`src/rtl/boot_run_sequencer.sv`:
```
// boot_run_sequencer: loads a program into instruction memory, holds the core in reset,
// runs it and watches the fetched instruction for a halt opcode or a cycle-budget timeout.
module boot_run_sequencer #(
    parameter int unsigned ADDR_W     = 8,
    parameter logic [31:0] HALT_INSTR = 32'h00000073,
    parameter int unsigned RESET_HOLD = 2,
    parameter int unsigned TIMEOUT    = 1024
) (
    input  logic              clk,
    input  logic              reset,
    input  logic              start,
    input  logic              abort,
    input  logic              ld_valid,
    input  logic [31:0]       ld_data,
    input  logic              ld_last,
    output logic              ld_ready,
    output logic              imem_we,
    output logic [ADDR_W-1:0] imem_addr,
    output logic [31:0]       imem_wdata,
    input  logic [31:0]       core_instr,
    output logic              core_reset,
    output logic              busy,
    output logic              done,
    output logic [1:0]        error,
    output logic [31:0]       run_cycles
);

    localparam int unsigned       HOLD_W    = (RESET_HOLD > 1) ? $clog2(RESET_HOLD) : 1;
    localparam logic [HOLD_W-1:0] HOLD_LAST = HOLD_W'(RESET_HOLD - 1);
    localparam logic [ADDR_W-1:0] ADDR_MAX  = {ADDR_W{1'b1}};
    localparam logic [31:0]       TIMEOUT_W = 32'(TIMEOUT);
    localparam logic [1:0]        ERR_NONE  = 2'b00;
    localparam logic [1:0]        ERR_OVF   = 2'b01;
    localparam logic [1:0]        ERR_TO    = 2'b10;

    typedef enum logic [2:0] {
        S_IDLE,
        S_LOAD,
        S_HOLD,
        S_RUN,
        S_DONE,
        S_ERR
    } state_t;

    state_t            state, state_nxt;
    logic [ADDR_W-1:0] word_cnt, word_cnt_nxt;
    logic [HOLD_W-1:0] hold_cnt, hold_cnt_nxt;
    logic              imem_we_nxt;
    logic [ADDR_W-1:0] imem_addr_nxt;
    logic [31:0]       imem_wdata_nxt;
    logic              core_reset_nxt;
    logic              busy_nxt;
    logic              done_nxt;
    logic [1:0]        error_nxt;
    logic [31:0]       run_cycles_nxt;
    logic [31:0]       run_inc;
    logic              hs;

    // Loader is ready exactly while in LOAD, straight from the state register.
    assign ld_ready = (state == S_LOAD);
    assign hs       = ld_valid & ld_ready;

    // State and registered outputs.
    always_ff @(posedge clk or posedge reset) begin
        if (reset) begin
            state      <= S_IDLE;
            word_cnt   <= '0;
            hold_cnt   <= '0;
            imem_we    <= 1'b0;
            imem_addr  <= '0;
            imem_wdata <= '0;
            core_reset <= 1'b1;
            busy       <= 1'b0;
            done       <= 1'b0;
            error      <= ERR_NONE;
            run_cycles <= '0;
        end else begin
            state      <= state_nxt;
            word_cnt   <= word_cnt_nxt;
            hold_cnt   <= hold_cnt_nxt;
            imem_we    <= imem_we_nxt;
            imem_addr  <= imem_addr_nxt;
            imem_wdata <= imem_wdata_nxt;
            core_reset <= core_reset_nxt;
            busy       <= busy_nxt;
            done       <= done_nxt;
            error      <= error_nxt;
            run_cycles <= run_cycles_nxt;
        end
    end

    // Next state and next values of every registered output; abort overrides everything.
    always_comb begin
        state_nxt      = state;
        word_cnt_nxt   = word_cnt;
        hold_cnt_nxt   = hold_cnt;
        imem_we_nxt    = 1'b0;
        imem_addr_nxt  = imem_addr;
        imem_wdata_nxt = imem_wdata;
        done_nxt       = done;
        error_nxt      = error;
        run_cycles_nxt = run_cycles;
        run_inc        = (run_cycles == 32'hFFFF_FFFF) ? run_cycles : run_cycles + 32'd1;

        if (abort) begin
            state_nxt = S_IDLE;
            done_nxt  = 1'b0;
            error_nxt = ERR_NONE;
        end else begin
            case (state)
                S_IDLE, S_DONE, S_ERR: begin
                    if (start) begin
                        state_nxt    = S_LOAD;
                        done_nxt     = 1'b0;
                        error_nxt    = ERR_NONE;
                        word_cnt_nxt = '0;
                    end
                end
                S_LOAD: begin
                    if (hs) begin
                        imem_we_nxt    = 1'b1;
                        imem_addr_nxt  = word_cnt;
                        imem_wdata_nxt = ld_data;
                        word_cnt_nxt   = word_cnt + ADDR_W'(1);
                        if (ld_last) begin
                            state_nxt    = S_HOLD;
                            hold_cnt_nxt = '0;
                        end else if (word_cnt == ADDR_MAX) begin
                            // Memory full with more program pending: stop rather than wrap.
                            state_nxt = S_ERR;
                            error_nxt = ERR_OVF;
                        end
                    end
                end
                S_HOLD: begin
                    if (hold_cnt == HOLD_LAST) begin
                        state_nxt      = S_RUN;
                        run_cycles_nxt = '0;
                    end else begin
                        hold_cnt_nxt = hold_cnt + HOLD_W'(1);
                    end
                end
                S_RUN: begin
                    run_cycles_nxt = run_inc;
                    if (core_instr == HALT_INSTR) begin
                        state_nxt = S_DONE;
                        done_nxt  = 1'b1;
                    end else if ((TIMEOUT != 0) && (run_inc >= TIMEOUT_W)) begin
                        state_nxt = S_ERR;
                        error_nxt = ERR_TO;
                    end
                end
                default: begin
                    state_nxt = S_IDLE;
                end
            endcase
        end

        core_reset_nxt = (state_nxt != S_RUN);
        busy_nxt       = (state_nxt == S_LOAD) || (state_nxt == S_HOLD) || (state_nxt == S_RUN);
    end

endmodule

```
`config.mk`:
```
export PLATFORM = ihp-sg13g2
export DESIGN_NAME = boot_run_sequencer
export DESIGN_NICKNAME = d
export VERILOG_FILES = /design/src/rtl/boot_run_sequencer.sv
export SDC_FILE = /design/constraint.sdc
export NUM_CORES = 1
export LEC_CHECK = 0
export ABC_AREA = 1
export BUFFER_PORTS_ARGS = -buffer_cell sg13g2_buf_2
export CAP_MARGIN = 40
export CORE_UTILIZATION = 40
export CTS_CLUSTER_SIZE = 8
export DETAILED_ROUTE_END_ITERATION = 8
export PLACE_DENSITY = 0.72
export REMOVE_ABC_BUFFERS = 1
export SLEW_MARGIN = 20
export SYNTH_ARGS = -nofsm -noshare
export SYNTH_HDL_FRONTEND = slang
export SYNTH_SLANG_ARGS = --single-unit
```
`constraint.sdc`:
```
create_clock -name clk -period 3.2 [get_ports clk]
set_input_delay 0.48 -clock clk [delete_from_list [all_inputs] [get_ports clk]]
set_output_delay 0.48 -clock clk [all_outputs]
set_load 0.03 [all_outputs]
```
-- Word-level counts from Yosys, hierarchy flattened
Cells that the tools add are included.
- flip-flop bits (word level): 90
- input bits: 70
- add/subtract/negate cells: 3
- magnitude comparators: 1
- eq/ne operators: 23
- muxes and demuxes: 34
- bitwise gates (word level): 2
- reduce and logical (&&, ||, !) cells: 15
- operator list (cell ; count):
    $mux 32 ; 2
    $pmux 32 s2 ; 1
    $add 32x1->32 const B ; 1
    $eq 32x32->1 const B ; 1
    $eq 32x7->1 const B ; 1
    $ge 32x11->1 const B ; 1
    $mux 3 ; 8
    $mux 8 ; 2
    $pmux 8 s2 ; 1
    $ne 3x3->1 const B ; 5
    $mux 2 ; 7
    $eq 3x2->1 const B ; 4
    $pmux 3 s4 ; 1
    $mux 1 ; 9
    $ne 3x2->1 const B ; 3
    $reduce_and 3->1 ; 3
    $add 8x1->8 const B ; 1
    $eq 8x8->1 const B ; 1
    $reduce_and 4->1 ; 2
    $reduce_and 7->1 ; 1
    $eq 3x1->1 const B ; 2
    $eq 3x3->1 const B ; 2
    $ne 2x2->1 const B ; 3
    $pmux 2 s3 ; 1
    other kinds (11) ; 15

-- Longest topological paths before layout
- word-level depth: 10
- mapped depth: 21
- gate-level depth less buffers: 21

-- Worst setup path before layout
No wires, ideal clock.
- path type: register to register
- start: reg run_cycles[0]
- end: reg core_reset
- library setup time: 0.120 ns
- arrival time: 2.347 ns
- required time: 3.080 ns
- path slack: 0.733 ns
- stages on the path, launching flop included: 18
- path buffers: 0
- path through: dfrbpq_1 > nand2_2 > nor3_2 > nand4_1 > nor3_2 > nand4_1 > nor3_2 > nand3_1 > nor3_2 > nand3_1 > xnor2_1 > nor2_2 > nand2_2 > nor2_2 > nand4_1 > nor2_1 > nor2b_2 > nor2_1
- cells in the longest elaborated chain, start to end: 8
- elaborated cells on any way between the ends: 9
- ends and longest elaborated chain (element ; RTL line ; source):
    start, declared ; 25 ; output logic [31:0] run_cycles
    start signal, assigned ; 88 ; run_cycles <= run_cycles_nxt;
    $add 32x1->32 / $eq 32x32->1 (equally long branches) ; 103 ; run_inc = (run_cycles == 32'hFFFF_FFFF) ? run_cycles : run_cycles + 32'd1;
    $mux 32 * ; 103 ;
    $ge 32x11->1 * ; 148 ; end else if ((TIMEOUT != 0) && (run_inc >= TIMEOUT_W)) begin
    $mux 3 * ; 148 ;
    $mux 3 * ; 145 ; if (core_instr == HALT_INSTR) begin
    $pmux 3 s4 * ; 110 ; case (state)
    $mux 3 * ; 105 ; if (abort) begin
    $ne 3x2->1 * ; 159 ; core_reset_nxt = (state_nxt != S_RUN);
    end signal, assigned ; 84 ; core_reset <= core_reset_nxt;
    end, declared ; 21 ; output logic core_reset,
Every way passes the cells marked *; elsewhere a longest branch is shown, timed or not.
A chain may end at the register's enable or synchronous reset.

-- Final worst setup path
- start: reg run_cycles[0]
- end: reg run_cycles[0]
- cells in the longest elaborated chain, start to end: 3
- elaborated cells on any way between the ends: 4
- ends and longest elaborated chain (element ; RTL line):
    $add 32x1->32 / $eq 32x32->1 (equally long branches) ; 103
    $mux 32 * ; 103
    $pmux 32 s2 * ; 110
Marks and branches as above.

==> impl_metrics.yaml <==
synthesis:
  synth_top_flop_cell: "dfrbpq_1"
  synth_top_area_share_pct: 55.38
  synth_compound_area_share_pct: 11.51
  muxShareOfSynthArea_pct: 7.521
  yosysUniqueCellTypes: 27
  yosys_warnings: 1
  synth_most_common_cell: "dfrbpq_1"
  ys_seq_elements: 90
  ys_top_cells_by_count: "dfrbpq_1 (90), inv_1 (66), nand2_1 (50), nor2_1 (44), o21ai_1 (41)"
  post-synth-top-area-cell: "dfrbpq_1"
  synthCells: 470
  synth_xor_area_share_pct: 2.917
  synth-simple-area-share_pct: 16.66
  synth.area.top_cells: "dfrbpq_1 (55%), mux2_1 (7.5%), o21ai_1 (4.7%)"
  seq_area_frac_synth_pct: 55.38
  synth_comb_area_leader: "simple AND/OR/NAND/NOR gates"
  syn_area_um2: 7962
  avgSynthCellArea_um2: 16.94
critical_path:
  crit_type: "flip-flop to flip-flop"
  crit_slowest_cell: "nand4_1"
  start_kind: "flip-flop"
  worstPathArrival_ns: 2.89
  rrSetupSlack_ns: 0.48
  r2r_end: "run_cycles[0]$_DFFE_PP0P_"
  crit_fanout: 8
  rr_worst_depth: 14
  r2r_start: "run_cycles[0]$_DFFE_PP0P_"
  cpMostUsedCell: "nor3_2"
  worstPathCellList: "nand2_2, nor3_2, nand4_1, nor3_2, nand4_1, nor3_2, nand4_1, nor3_2, nand3_1, nor2b_2, inv_1, buf_1, a21oi_1, a21o_1"
  max_stage_delay_ns: 0.27
  cp.required_ns: 3.37
  end_kind: "flip-flop"
timing:
  hold_ws_ns: 0.2899
  max_slew.worst_pin.slew_ns: 0.4422
  slew-limit-headroom_pct: 82.36
  rsz0062_at_grt: "no"
  drv_slew: 0
  drv_fanout: 1
  setup_violations: 0
  setup_tns_ns: 0
  skew_ns: 0.01080
  hold_viol: 0
  fin_crit_sh_pct: 84.99
  fmax_mhz: 367.7
  fin_crit_ns: 2.720
routing:
  firstDrtPassIters: 4
  totalWireLength_um: 17190
  avgViaCountPerCell: 5.805
  ant_nets: 0
  dr.first_iter.drc_count: 204
  drc: 0
  dr_total_vias: 3814
  wl_per_cell_um: 26.16
clocking:
  numCtsBuffers: 17
  clock_latency_ns: 0.30
  clock_path_buffers: 2
  cts_hold_buf: 0
  clk_pin_slew_ns: 0.03
  cts_tree: "done"
  clock_sinks: 90
  cts_root_buf: "buf_8"
  htree_levels: 4
finish:
  final_util_pct: 53.31
  antennaDiodeCount: 0
  drive_gt1_share_pct: 27.09
  syn_to_final_growth_pct: 28.15
  nets: 723
  fin_area_um2: 10200
pwr:
  combPwrFrac_pct: 29.7
  power_frac_seq_pct: 48.3
  peakVddDrop_uv: 5024
  p_sw_share_pct: 29.69
  p_int_uw: 3518
  p_sw_uw: 1486
  p_clk_share_pct: 22.1
  powerDensity_nw_per_um2: 490.5
  finalPower_uw: 5004
  leakagePower_uw: 0.6253
floorplanning:
  dieArea_um2: 31000
  rows: 36
  core_area_um2: 19140
  die_w_um: 176.1
  start_util_pct: 41.60
  die_y_um: 176.1
  ios: 149
  tap-cell-count: 0
placed_design:
  io_buffers: 148
  placed_cell_area_um2: 9409
  gp_congestion: 0.6247
  dpl.hpwl_um: 13780
global_route:
  grt_pass1_vias: 3931
  grt_max_degree: 17
  antenna_found_initial: 0
  overflow: 0
  grtUsageTotal_pct: 7.512
  grt_pass1_wl_um: 26410
min_path:
  worstHoldEndpoint: "done$_DFFE_PP0P_"
  hp-class: "flip-flop to flip-flop"
  hold_depth: 2
  worstHoldStart: "done$_DFFE_PP0P_"
status:
  violations: "fanout limit"
  status: "complete, but fails checks"
flow_run:
  drv_cap: 0
logic make-up after synthesis:
logic type	count (synthesis)
and+or+nand+nor	155
AOI/OAI and AO/OA	94
DFF	90
buffers and inverters	82
muxes	33
xor gates and xnor gates	16
registers in the layout, summed over array words and instances (netlist names):
signal      count
imem_wdata     32
word_cnt        8
state           3
imem_we         1
hold_cnt        1
imem_addr       8
error           2
run_cycles     32
done            1
busy            1
core_reset      1
worst max path at each step:
stage                                    from                         end  slack [ns]
CTS                 run_cycles[0]$_DFFE_PP0P_   run_cycles[0]$_DFFE_PP0P_        0.24
detailed placement  run_cycles[0]$_DFFE_PP0P_   run_cycles[0]$_DFFE_PP0P_        0.23
global placement    run_cycles[0]$_DFFE_PP0P_  run_cycles[13]$_DFFE_PP0P_        0.43
finish              run_cycles[0]$_DFFE_PP0P_   run_cycles[0]$_DFFE_PP0P_        0.48
global route        run_cycles[0]$_DFFE_PP0P_   run_cycles[1]$_DFFE_PP0P_        0.14
floorplan           run_cycles[0]$_DFFE_PP0P_  run_cycles[27]$_DFFE_PP0P_        0.43
power groups by stage:
stage | Clock [µW] | Combinational (µW) | Sequential [µW]
6_report | 1100 | 1490 | 2410
5_1_grt | 1170 | 1610 | 2460
4_1_cts | 1120 | 1510 | 2420
3_5_place_dp | 0 | 1500 | 2430
3_3_place_gp | 0 | 1490 | 2410
2_1_floorplan | 0 | 553 | 2810
metrics by stage:
stage / worst slack [ns] / cells
after CTS: 0.2448 / 656
after global placement: 0.4312 / 633
final: 0.4803 / 657
after detailed placement: 0.2322 / 633
after floorplan: 0.4301 / 454
after global routing: 0.1371 / 657
final cells by class:
cell class	count	area, µm²
clock buffer	17	749.3
inverter	66	359.3
clock inverter	6	32.66
multi-input combinational	298	3077
sequential	90	4409
fill	1069	8936
timing repair buffer	180	1575
critical path, delay by kind of cell, from the launching register on:
family | cells | cell delay (ns)
AND/OR/NAND/NOR | 10 | 1.80
flip-flops | 1 | 0.24
buffers and inverters | 2 | 0.36
AO/OA/AOI/OAI | 2 | 0.20
routing by layer:
metal / wire length (µm) / GRT usage, %
Metal5: 5 / 0
Metal3: 7298 / 11.40
Metal2: 9598 / 19.43
Metal4: 286 / 0.1312
cells in the final DEF, fill, tap and decap left out, types with 2 or more instances in the layout:
cell	instances
nor3_2	5
nand2_1	50
nand2b_1	3
nand4_1	9
nor3_1	8
a22oi_1	2
o21ai_1	41
nand3_1	15
a21oi_1	35
nor4_1	8
a21o_1	15
nor2b_2	3
buf_16	16
buf_1	32
dfrbpq_1	90
nor2_1	44
buf_2	148
nor2b_1	3
xnor2_1	15
mux2_1	33
nand2_2	2
nor2_2	2
inv_1	72
repair_timing:
item	in CTS	in global routing
endpoints found under the setup margin	0	17
gates resized for setup	0	1
setup buffers	0	1
(Power assumes the default switching activity.)
